### src/rtl/seg_scan_ctrl.sv
// Time-multiplexed scan controller for a common-segment 7-segment display:
// per-digit guard/drive slots, double-buffered tear-free load, leading-zero blanking.
module seg_scan_ctrl #(
  parameter int NUM_DIGITS   = 4,
  parameter int SLOT_CYCLES  = 50000,
  parameter int GUARD_CYCLES = 500,
  localparam int IDX_W = (NUM_DIGITS > 1) ? $clog2(NUM_DIGITS) : 1,
  localparam int DW    = 4 * NUM_DIGITS
) (
  input  logic                  clk,
  input  logic                  rst,
  input  logic                  en,
  input  logic                  lz_blank,
  input  logic                  load,
  input  logic [DW-1:0]         data_in,
  output logic                  load_ack,
  output logic [3:0]            dig_code,
  output logic [NUM_DIGITS-1:0] dig_en,
  output logic [IDX_W-1:0]      scan_idx
);

  localparam int CNT_W = (SLOT_CYCLES > 1) ? $clog2(SLOT_CYCLES) : 1;
  localparam logic [3:0] BLANK = 4'hF;

  typedef enum logic {GUARD, DRIVE} state_t;

  state_t                  state_q, state_n;
  logic [CNT_W-1:0]        cnt_q, cnt_n;
  logic [IDX_W-1:0]        idx_q, idx_n;
  logic [DW-1:0]           active_q, active_n;
  logic [DW-1:0]           shadow_q;
  logic                    pending_q;
  logic                    boundary, commit;
  logic [3:0]              code_n, dig_code_n;
  logic [NUM_DIGITS-1:0]   dig_en_n;
  logic                    upper_zero;

  // NOTE: every always_comb output gets a default first so no path leaves it unassigned (no latches).
  always_comb begin
    state_n  = state_q;
    cnt_n    = cnt_q;
    idx_n    = idx_q;
    boundary = 1'b0;
    if (!en) begin
      state_n = GUARD;
      cnt_n   = '0;
      idx_n   = '0;
    end else if (cnt_q == CNT_W'(SLOT_CYCLES - 1)) begin
      state_n  = GUARD;
      cnt_n    = '0;
      boundary = (idx_q == IDX_W'(NUM_DIGITS - 1));
      idx_n    = boundary ? '0 : idx_q + 1'b1;
    end else begin
      cnt_n = cnt_q + 1'b1;
      if (state_q == GUARD && cnt_q == CNT_W'(GUARD_CYCLES - 1))
        state_n = DRIVE;
    end
  end

  // The shadow only reaches the display at a frame boundary, or at once while dark.
  assign commit   = pending_q && (!en || boundary);
  assign active_n = commit ? shadow_q : active_q;

  // Outputs are computed from next-state values so the registered outputs line up with the state.
  always_comb begin
    upper_zero = ((active_n >> (4 * int'(idx_n))) == '0);
    code_n     = active_n[4*int'(idx_n) +: 4];
    if (lz_blank && idx_n != '0 && upper_zero)
      code_n = BLANK;
    dig_code_n = en ? code_n : BLANK;
    dig_en_n   = '0;
    if (en && state_n == DRIVE)
      dig_en_n = {{(NUM_DIGITS-1){1'b0}}, 1'b1} << idx_n;
  end

  // NOTE: sequential state uses non-blocking assignments so all registers update together at the edge.
  always_ff @(posedge clk or posedge rst) begin
    if (rst) begin
      state_q   <= GUARD;
      cnt_q     <= '0;
      idx_q     <= '0;
      active_q  <= '0;
      shadow_q  <= '0;
      pending_q <= 1'b0;
      dig_en    <= '0;
      dig_code  <= BLANK;
      load_ack  <= 1'b0;
    end else begin
      state_q  <= state_n;
      cnt_q    <= cnt_n;
      idx_q    <= idx_n;
      active_q <= active_n;
      load_ack <= commit;
      dig_en   <= dig_en_n;
      dig_code <= dig_code_n;
      // A load on the commit cycle lands in the shadow and stays pending for the next boundary.
      if (load) begin
        shadow_q  <= data_in;
        pending_q <= 1'b1;
      end else if (commit) begin
        pending_q <= 1'b0;
      end
    end
  end

  assign scan_idx = idx_q;

endmodule

### config.mk
export PLATFORM = ihp-sg13g2
export DESIGN_NAME = seg_scan_ctrl
export DESIGN_NICKNAME = d
export VERILOG_FILES = /design/src/rtl/seg_scan_ctrl.sv
export SDC_FILE = /design/constraint.sdc
export NUM_CORES = 1
export LEC_CHECK = 0
export BUFFER_PORTS_ARGS = -buffer_cell sg13g2_buf_4
export CORE_MARGIN = 25
export CORE_UTILIZATION = 58
export CTS_CLUSTER_DIAMETER = 150
export CTS_CLUSTER_SIZE = 8
export DETAILED_ROUTE_END_ITERATION = 8
export GPL_TIMING_DRIVEN = 0
export PLACE_DENSITY = 0.88
export SETUP_SLACK_MARGIN = 0.2
export SLEW_MARGIN = 20
export SYNTH_ARGS = -nofsm -noshare
export SYNTH_HDL_FRONTEND = slang
export SYNTH_SLANG_ARGS = --single-unit
### constraint.sdc
create_clock -name clk -period 2.24 [get_ports clk]
set_input_delay 0.336 -clock clk [delete_from_list [all_inputs] [get_ports clk]]
set_output_delay 0.336 -clock clk [all_outputs]
set_load 0.01 [all_outputs]
* Word-level counts from Yosys, hierarchy flattened *
Cells that the tools add are included.

storage, ports and cells
  word-level logic and storage cells = 44
  output and inout port bits = 11
  bits of input ports = 21
  register bits after elaboration = 61

operators by class
  reduce and logical (&&, ||, !) cells = 10
  shifts and indexed selects = 3
  muxes and demuxes = 16
  bitwise gates (word level) = 1
  eq/ne operators = 3
  $add $sub $neg = 2

operators with widths
  kind                     count
  $mux W16                 3
  $add A16 B1 Y16 const B  1
  $eq A16 B16 Y1 const B   1
  $eq A16 B9 Y1 const B    1
  $logic_not A16 Y1        1
  $shiftx A16 B5 Y4        1
  $shr A16 B4 Y16          1
  $mux W4                  3
  $mux W1                  7
  $mux W2                  3
  $logic_and A1 B1 Y1      5
  $reduce_bool A2 Y1       2
  $shl A1 B2 Y4 const A    1
  $add A2 B1 Y2 const B    1
  $eq A2 B2 Y1 const B     1
  $logic_not A1 Y1         1
  $logic_or A1 B1 Y1       1
  $not A1 Y1               1

* Depth between registers and ports, before layout *
Gate-level depths: netlist (run 1).

  depth after elaboration = 11
  gate-level depth with buffers = 10
  mapped depth without buffers = 9

* Worst setup path after synthesis (run 1) *
No wires, ideal clock.

  path kind = register -> register
  start = register cnt_q[0]
  end = register dig_code[2]
  clock period less this slack = 1.572 ns
  data required time = 2.102 ns
  stages on the path, launching flop included = 9
  setup slack = 0.668 ns
  library setup time = 0.138 ns
  arrival time = 1.434 ns
  path buffers = 0
  path through = dfrbpq_1 -> nand4_1 -> nand2b_2 -> nor4_2 -> o21ai_1 -> a221oi_1 -> nor4_1 -> and3_1 -> a221oi_1

between the ends
  cells in the longest elaborated chain, start to end = 11
  elaborated cells between the ends (all ways) = 16
  classes of those cells = eq/ne: 1; shift: 2; mux: 7; reduce/logical: 6

ends and longest elaborated chain
  item                    line  source
  start, declared         28    logic [CNT_W-1:0] cnt_q, cnt_n;
  start signal, assigned  90    cnt_q <= cnt_n;
  $eq A16 B16 Y1 *        48    end else if (cnt_q == CNT_W'(SLOT_CYCLES - 1)) begin
  $mux W1                 48
  $mux W1                 44    if (!en) begin
  $logic_or A1 B1 Y1      61    assign commit = pending_q && (!en || boundary);
  $logic_and A1 B1 Y1     61
  $mux W16                62    assign active_n = commit ? shadow_q : active_q;
  $shr A16 B4 Y16         66    upper_zero = ((active_n >> (4 * int'(idx_n))) == '0);
  $logic_not A16 Y1       66
  $logic_and A1 B1 Y1     68    if (lz_blank && idx_n != '0 && upper_zero)
  $mux W4 *               68
  $mux W4 *               70    dig_code_n = en ? code_n : BLANK;
  end signal, assigned    95    dig_code <= dig_code_n;
  end, declared           17    output logic [3:0] dig_code,

Mark *: on every way between the ends. The rest lies on a longest branch, timed or not.
A chain may end at the register's enable or synchronous reset.

* Worst setup path in the final report (run 1) *
  start = register cnt_q[10]
  end = register dig_code[2]

Same word-level chain as after synthesis.

==> results of run 1 <==
==> cell usage after synthesis <==
cell,number
nand2b_2,1
nor2b_2,1
nand3_1,15
nor2b_1,6
xnor2_1,10
nor2_2,1
nand2b_1,4
buf_2,3
or3_2,1
and2_1,12
nor2_1,29
xor2_1,6
nor4_2,2
a221oi_1,10
and4_1,1
nor4_1,7
a21oi_1,11
a22oi_1,4
and3_1,3
nand4_1,8
dfrbpq_1,61
buf_1,7
a21o_1,4
o21ai_1,15
nand2_1,19
nor3_1,4
mux2_1,26
inv_1,18
or4_1,2
nand2_2,1
==> per-stage QoR <==
step	utilization	worst slack, ns	hold WS (ns)	instances	power, uW
after global placement	0.645	0.257	0.279	322	1800
final	0.714	0.340	0.175	370	2650
after global routing	0.714	0.203	0.152	370	2740
after CTS	0.704	0.273	0.163	360	2660
after floorplan	-	0.626	0.267	292	1740
after detailed placement	0.659	0.309	0.302	340	1820
==> how the worst min path moves through the flow <==
stage                      start      endpoint  slack, ns  cells after the start
floorplan            active_q[7]   active_q[7]       0.27                      2
global placement     active_q[7]   active_q[7]       0.28                      2
detailed placement  active_q[10]  active_q[10]       0.30                      2
CTS                  data_in[12]  shadow_q[12]       0.16                      3
global route         data_in[12]  shadow_q[12]       0.15                      3
finish               data_in[12]  shadow_q[12]       0.18                      3
==> registers in the layout (all words and copies together) (netlist names) <==
name,count
cnt_q,16
state_q,1
scan_idx,2
pending_q,1
load_ack,1
active_q,16
shadow_q,16
dig_en,4
dig_code,4
==> layer usage <==
layer / global-route usage / vias up / part of all wire
Metal4: 0.00724 / 2 / 0.058
Metal2: 0.172 / 1125 / 0.53
Metal3: 0.0964 / 86 / 0.41
Metal5: 0 / - / 0.00098
Metal1: - / 1238 / -
==> worst reg2reg max path, delay by kind of cell (launching register included) <==
family          cells  stage delay, ns
simple gates        5            1.06
buf+inv             2            0.24
compound gates      3            0.25
flops               1            0.22
==> cell type report <==
type	count	area [sq um]
clock inverters	3	16.3
repair buffers	58	650
multi-input cells	203	2250
fillers	386	2600
plain buffers	10	78.0
flip-flops and latches	61	2990
clock buffers	17	392
inverters	18	98.0
==> cell families (layout without fill, tap and decap cells) <==
kind of cell,Yosys count,count (layout)
flops,61,61
mux,26,26
compound gates,44,44
simple gates,117,117
buf+inv,28,106
xor+xnor,16,16
==> power by group <==
part	internal, uW	switching [uW]
registers	1570	41.7
logic	101	93.6
clock network	541	302
total	2220	438
==> what timing repair did <==
item / 4_1_cts / 5_1_grt
setup buffers: 0 / 10
hold buffers: 0 / 0
setup endpoints to repair: 0 / 4
==> impl_metrics.env, run 1 <==
export IMPL_synth_fp_nets=313
export IMPL_cp_top_family="simple AND/OR/NAND/NOR gates"
export IMPL_worst_path_stages=10
export IMPL_wirelength_mm=10.2
export IMPL_yosysSeqAreaShare=0.552
export IMPL_synth_top_area_frac=0.552
export IMPL_place_hpwl_mm=7.65
export IMPL_rr_endpoint="dig_code[2]"
export IMPL_crit_path_end="dig_code[2]"
export IMPL_rows=25
export IMPL_clockRootBuffer="buf_4"
export IMPL_setup_tns_ns=0
export IMPL_syn_to_final_growth_pct=19.5
export IMPL_synth_area_leaders="dfrbpq_1 55%, mux2_1 8.7%, nor2_1 3.9%"
export IMPL_violations="fanout limit"
export IMPL_wl_metal3_mm=4.21
export IMPL_crit_start="cnt_q[10]"
export IMPL_syn_instance_count=292
export IMPL_initialDrtViolationCount=157
export IMPL_final_common_cell="dfrbpq_1"
export IMPL_wl_metal2_mm=5.43
export IMPL_power_density_nw_per_um2=410
export IMPL_avgSynthCellArea_sq_um=18.5
export IMPL_grt_max_degree=17
export IMPL_ys_warn_count=1
export IMPL_drv_slew=0
export IMPL_layout_nets=390
export IMPL_io_buffers=30
export IMPL_num_vias=2451
export IMPL_p_leak_uw=0.212
export IMPL_setup_violations=0
export IMPL_status="complete, but fails checks"
export IMPL_hold_class="in2reg"
export IMPL_grt_pass1_wl_mm=15.8
export IMPL_maxSlewHeadroom=0.872
export IMPL_crit_path_top_delay_cell="nor4_1"
export IMPL_taps=0
export IMPL_reg2reg_setup_slack_ns=0.34
export IMPL_dieArea_sq_um=21500
export IMPL_r2r_cells=10
export IMPL_clock_fmax_mhz=526
export IMPL_drv_fanout=1
export IMPL_drive_gt1_frac=0.162
export IMPL_synth_mux_area_frac=0.0871
export IMPL_crit_buf_inv=2
export IMPL_cp_max_fo=5
export IMPL_numCtsBuffers=17
export IMPL_synth_xor_area_frac=0.0429
export IMPL_ant_nets=0
export IMPL_yosys_area_top_type="dfrbpq_1"
export IMPL_grt_pass1_vias=2460
export IMPL_fin_crit_ns=1.90
export IMPL_crit_required_ns=2.44
export IMPL_die_height_um=147
export IMPL_design_core_area_sq_um=9070
export IMPL_gp_routability_congestion=0.492
export IMPL_grt_setup_unrepaired="no"
export IMPL_firstDrtPassIters=4
export IMPL_h_tree_depth=4
export IMPL_max_stage_delay_ns=0.32
export IMPL_diodes=0
export IMPL_wl_per_cell_um=27.7
export IMPL_start_util=0.597
export IMPL_fin_crit_sh=0.848
export IMPL_critPathLaunchType="flip-flop"
export IMPL_crit_chain="nor4_2, buf_1, nand4_1, or3_2, buf_1, o21ai_1, a221oi_1, nor4_1, and3_1, a221oi_1"
export IMPL_post_cts_resized=0
export IMPL_drc_errors=0
export IMPL_ys_ff_latch=61
export IMPL_hold_viol=0
export IMPL_postLayoutCellArea_sq_um=6470
export IMPL_wl_metal4_um=589
export IMPL_maxCapViolCount=0
export IMPL_cts_buffer_depth=2
export IMPL_arrival_ns=2.10
export IMPL_synth_comb_area_leader="simple AND/OR/NAND/NOR gates"
export IMPL_mostFrequentLayoutCells="61 x dfrbpq_1, 32 x buf_1, 32 x buf_4"
export IMPL_clk_pin_slew_worst_paths_ns=0.03
export IMPL_ir_worst_vdd_v=0.00341
export IMPL_antenna_found_initial=0
export IMPL_grt_use_total=0.0664
export IMPL_worstSetupPathType="reg2reg"
export IMPL_worstSkewPairLatency_ns=0.33
export IMPL_finClkSkew_ns=0.00251
export IMPL_endpoint_kind="flip-flop"
export IMPL_synthSimpleGateAreaFrac=0.198
export IMPL_r2r_start="cnt_q[10]"
export IMPL_placed_cell_area_sq_um=5980
export IMPL_yosysUniqueCellTypes=30
export IMPL_cts_tree="done"
export IMPL_die_width_um=147
export IMPL_synth_area_sq_um=5420
export IMPL_num_io_pins=32
export IMPL_synth_compound_area_frac=0.0877
export IMPL_clock_sink_count=61
export IMPL_worstMarginPinSlew_ns=0.321
export IMPL_gr_total_overflow=0
export IMPL_viasPerCell=6.62
Power figures use the tool's default switching activity.
==> inputs of run 2 (changes only) <==
clock period = 1.9 ns   (was 2.24 ns; I/O delays follow)
==> run 2 against run 1 <==
The flow still finishes with violations (fanout limit). Via count rose by 11%. Clock-buffer cell count did not move. Maximum frequency rose by 4.9%. Combinational power rose by 25%. Critical path type unchanged. Global-route usage rose by 0.52 points. Non-clock buffer count rose by 29. Die area did not move. Clock skew rose by 0.00065 ns. Critical endpoint unchanged. Hold slack got worse by 0.057 ns. Setup slack got worse by 0.25 ns.
==> impl_metrics.env, run 2 (synthesized netlist as in run 1, its figures left out) <==
export IMPL_clockRootBuffer="buf_4"
export IMPL_critPathLaunchType="flip-flop"
export IMPL_maxSlewHeadroom=0.901
export IMPL_fin_crit_ns=1.81
export IMPL_maxCapViolCount=0
export IMPL_setup_violations=0
export IMPL_num_io_pins=32
export IMPL_worstMarginPinSlew_ns=0.247
export IMPL_arrival_ns=2.01
export IMPL_drv_slew=0
export IMPL_wirelength_mm=11.3
export IMPL_seq_area_sq_um=3010
export IMPL_fillers=351
export IMPL_fin_crit_sh=0.953
export IMPL_viasPerCell=6.80
export IMPL_syn_to_final_growth_pct=24.9
export IMPL_final_cells=399
export IMPL_worstSetupPathType="reg2reg"
export IMPL_ir_worst_vdd_v=0.00409
export IMPL_grt_use_total=0.0717
export IMPL_num_vias=2715
export IMPL_rows=25
export IMPL_totalPowerFinal_uw=3150
export IMPL_h_tree_depth=4
export IMPL_drive_gt1_frac=0.221
export IMPL_die_width_um=147
export IMPL_cts_tree="done"
export IMPL_initialDrtViolationCount=225
export IMPL_start_util=0.597
export IMPL_taps=0
export IMPL_multi_input_area_sq_um=2280
export IMPL_diodes=0
export IMPL_gr_total_overflow=0
export IMPL_dieArea_sq_um=21500
export IMPL_drv_fanout=1
export IMPL_dp_cells=340
export IMPL_ant_nets=0
export IMPL_grt_pass1_wl_mm=17.0
export IMPL_cp_max_fo=8
export IMPL_io_buffers=30
export IMPL_reg_largest_list="active_q x16, cnt_q x16, shadow_q x16"
export IMPL_p_leak_uw=0.201
export IMPL_final_common_cell="buf_1"
export IMPL_hold_viol=0
export IMPL_crit_chain="buf_1, buf_4, and3_1, nand3_1, buf_4, buf_1, nand3_1, nand3_1, a221oi_1, and3_2, a221oi_1"
export IMPL_numCtsBuffers=17
export IMPL_violations="fanout limit"
export IMPL_setup_tns_ns=0
export IMPL_place_hpwl_mm=7.65
export IMPL_firstDrtPassIters=6
export IMPL_endpoint_kind="flip-flop"
export IMPL_drc_errors=0
export IMPL_layout_nets=419
export IMPL_grt_max_degree=17
export IMPL_design_core_area_sq_um=9070
export IMPL_hold_class="in2reg"
export IMPL_worstSkewPairLatency_ns=0.33
export IMPL_clock_fmax_mhz=552
export IMPL_crit_required_ns=2.10
export IMPL_path_common_cell="nand3_1"
export IMPL_mostFrequentLayoutCells="54 x buf_1, 50 x dfrbpq_1, 34 x buf_4"
export IMPL_clock_sink_count=61
export IMPL_status="complete, but fails checks"
export IMPL_grt_pass1_vias=2570
export IMPL_cts_buffer_depth=2
export IMPL_gp_routability_congestion=0.492
export IMPL_wl_per_cell_um=28.2
export IMPL_crit_path_top_delay_cell="and3_2"
export IMPL_antenna_found_initial=0
export IMPL_finClkSkew_ns=0.00316
export IMPL_cts_hold_repair_buffers=0
export IMPL_clk_pin_slew_worst_paths_ns=0.03
export IMPL_grt_setup_unrepaired="yes"
export IMPL_die_height_um=147
export IMPL_power_density_nw_per_um2=466
export IMPL_max_stage_delay_ns=0.21
run 2: changes by cell type in the layout (fill, tap and decap cells not counted), sizes merged:
cell	previous run	this run
buf	85	114
run 2: cell type report:
class | instances | area share
buffer | 10 | 0.0126
clock buffer | 17 | 0.0579
sequential | 61 | 0.445
timing repair buffer | 87 | 0.130
clock inverter | 3 | 0.00241
inverter | 18 | 0.0156
multi-input combinational | 203 | 0.337
run 2: worst max-delay path, delay by kind of cell, from the launching register on:
family / cells / cell delay (ns)
AO/OA/AOI/OAI: 2 / 0.28
AND/OR/NAND/NOR: 5 / 0.77
buffers and inverters: 4 / 0.46
flip-flops: 1 / 0.17
run 2: path summary, 6_finish.rpt:
check | startpoint | end | slack [ns] | depth (start not counted)
min in group asynchronous | rst | state_q | 0.37 | 3
max in group asynchronous | rst | dig_code[2] | 0.99 | 5
worst min-delay path | data_in[12] | shadow_q[12] | 0.12 | 3
worst min register to register | cnt_q[0] | cnt_q[0] | 0.29 | 1
worst max-delay path | pending_q | dig_code[2] | 0.09 | 11
worst max register to register | pending_q | dig_code[2] | 0.09 | 11
run 2: through the flow:
step | util | worst slack, ns | hold WS, ns | instance area (sq um)
2_1_floorplan | - | 0.328 | 0.267 | 5420
3_3_place_gp | 0.645 | -0.0322 | 0.279 | 5850
3_5_place_dp | 0.659 | -0.0314 | 0.302 | 5980
4_1_cts | 0.731 | 0.206 | 0.112 | 6630
5_1_grt | 0.746 | -0.0362 | 0.0983 | 6770
6_report | 0.746 | 0.0890 | 0.119 | 6770
run 2: report_power, final:
group	total, uW	switching, uW	internal, uW
Clock	1000	363	638
Sequential	1910	51.2	1860
Combinational	243	117	126
Total	3150	532	2620
run 2: routing by layer:
| metal | routed length (um) | track usage |
|---|---|---|
| Metal5 | 51 | 0 |
| Metal3 | 4430 | 0.100 |
| Metal2 | 5940 | 0.190 |
| Metal4 | 838 | 0.00788 |
run 2: what timing repair did:
action / 4_1_cts / 5_1_grt
endpoints found under the hold margin: 0 / 0
gates resized for setup: 16 / 15
setup buffers: 25 / 14
setup endpoints to repair: 10 / 10
pin swaps: 14 / 14
==> inputs of run 3 (changes only) <==
RECOVER_POWER = 50   (was not set)
==> run 3 against run 2 <==
The run still ends with fanout limit unresolved. Clock power about the same. Core utilization decreased by 0.080 points. Hold slack is essentially flat. Sequential cell count stayed put. Power about the same. Die area is the same. Clock-buffer cell count unchanged. Sequential share of layout area about the same. Via count shrank 0.11%. Critical path type unchanged. Critical endpoint unchanged.
==> impl_metrics.env, run 3 (synthesized netlist as in run 1, its figures left out) <==
export IMPL_status="complete, but fails checks"
export IMPL_violations="fanout limit"
export IMPL_setup_violations=0
export IMPL_fin_crit_sh=0.954
export IMPL_final_common_cell="buf_1"
export IMPL_layout_nets=419
export IMPL_fin_ws_ns=0.0883
export IMPL_endpoint_kind="flip-flop"
export IMPL_place_ws_ns=-0.0314
export IMPL_p_leak_uw=0.201
export IMPL_rows=25
export IMPL_seq_area_sq_um=3010
export IMPL_num_vias=2712
export IMPL_clockRootBuffer="buf_4"
export IMPL_worstMarginPinSlew_ns=0.244
export IMPL_die_height_um=147
export IMPL_arrival_ns=2.02
export IMPL_grt_use_total=0.0717
export IMPL_hold_viol=0
export IMPL_grt_max_degree=17
export IMPL_ant_nets=0
export IMPL_start_util=0.597
export IMPL_drv_slew=0
export IMPL_syn_to_final_growth_pct=24.8
export IMPL_gr_total_overflow=0
export IMPL_diodes=0
export IMPL_crit_required_ns=2.10
export IMPL_firstDrtPassIters=5
export IMPL_cp_max_fo=8
export IMPL_grt_setup_unrepaired="yes"
export IMPL_design_core_area_sq_um=9070
export IMPL_cts_hold_repair_buffers=0
export IMPL_dieArea_sq_um=21500
export IMPL_h_tree_depth=4
export IMPL_drc_errors=0
export IMPL_die_width_um=147
export IMPL_fin_crit_ns=1.81
export IMPL_cts_buffer_depth=2
export IMPL_taps=0
export IMPL_worstSetupPathType="reg2reg"
export IMPL_mostFrequentLayoutCells="55 x buf_1, 50 x dfrbpq_1, 32 x buf_4"
export IMPL_maxCapViolCount=0
export IMPL_initialDrtViolationCount=232
export IMPL_cts_tree="done"
export IMPL_viasPerCell=6.80
export IMPL_num_io_pins=32
export IMPL_fillers=352
export IMPL_maxSlewHeadroom=0.903
export IMPL_reg_largest_list="active_q x16, cnt_q x16, shadow_q x16"
export IMPL_drive_gt1_frac=0.216
export IMPL_place_hpwl_mm=7.65
export IMPL_clk_pin_slew_worst_paths_ns=0.03
export IMPL_grt_pass1_vias=2570
export IMPL_multi_input_area_sq_um=2280
export IMPL_fin_util=0.745
export IMPL_gp_routability_congestion=0.492
export IMPL_clock_fmax_mhz=552
export IMPL_placed_cell_area_sq_um=5980
export IMPL_holdWs_ns=0.119
export IMPL_wl_per_cell_um=28.2
export IMPL_hold_class="in2reg"
export IMPL_antenna_found_initial=0
export IMPL_wirelength_mm=11.2
export IMPL_worstSkewPairLatency_ns=0.33
export IMPL_grt_pass1_wl_mm=17.0
export IMPL_setup_tns_ns=0
export IMPL_drv_fanout=1
export IMPL_io_buffers=30
export IMPL_clock_sink_count=61
export IMPL_critPathLaunchType="flip-flop"
export IMPL_numCtsBuffers=17
export IMPL_finClkSkew_ns=0.00294
export IMPL_postLayoutCellArea_sq_um=6760
export IMPL_power_density_nw_per_um2=466
export IMPL_ir_worst_vdd_v=0.00410
run 3: cell types whose count changed in the layout (fill, tap and decap cells not counted):
cell and change:
buf_1 +1, buf_4 -2, dlygate4sd2_1 +1
run 3: worst max-delay path: stages (launching register included):
cell and delay (ns):
dfrbpq_1 0.17, buf_1 0.10, buf_4 0.14, and3_1 0.19, nand3_1 0.14, buf_4 0.13
buf_1 0.09, nand3_1 0.07, nand3_1 0.16, a221oi_1 0.21, and3_2 0.21, a221oi_1 0.08
run 3: what timing repair did:
item / CTS / global route
resized for setup: 16 / 15
pin swaps: 14 / 14
setup buffers: 25 / 14
setup endpoints to repair: 10 / 10
run 3: layout make-up:
| cell class | instances | share of cell area |
|---|---|---|
| Clock buffer | 17 | 0.0580 |
| Multi-Input combinational cell | 203 | 0.338 |
| Inverter | 18 | 0.0156 |
| Clock inverter | 3 | 0.00242 |
| Sequential cell | 61 | 0.445 |
| Buffer | 10 | 0.0126 |
| Timing Repair Buffer | 87 | 0.129 |
run 3: through the flow:
| step | total power [uW] | cells |
|---|---|---|
| floorplan | 2050 | 292 |
| global placement | 2130 | 322 |
| detailed placement | 2150 | 340 |
| CTS | 3150 | 385 |
| global route | 3240 | 399 |
| finish | 3150 | 399 |
run 3: worst paths after layout:
kind / from / end / slack [ns] / depth (start not counted)
max in group asynchronous: rst / dig_code[2] / 0.83 / 5
min reg2reg: cnt_q[0] / cnt_q[0] / 0.29 / 1
max reg2reg: pending_q / dig_code[2] / 0.09 / 11
max: pending_q / dig_code[2] / 0.09 / 11
min: data_in[12] / shadow_q[12] / 0.12 / 3
min in group asynchronous: rst / state_q / 0.52 / 3
run 3: metal layers:
metal,vias up,track usage,wire (um)
Metal5,-,0,41
Metal4,10,0.00788,800
Metal3,141,0.100,4410
Metal2,1264,0.190,5980
Metal1,1297,-,-
run 3: where the power goes:
part,internal [uW],switching (uW)
clock,638,362
sequential,1860,50.9
combinational,125,117
total,2620,531
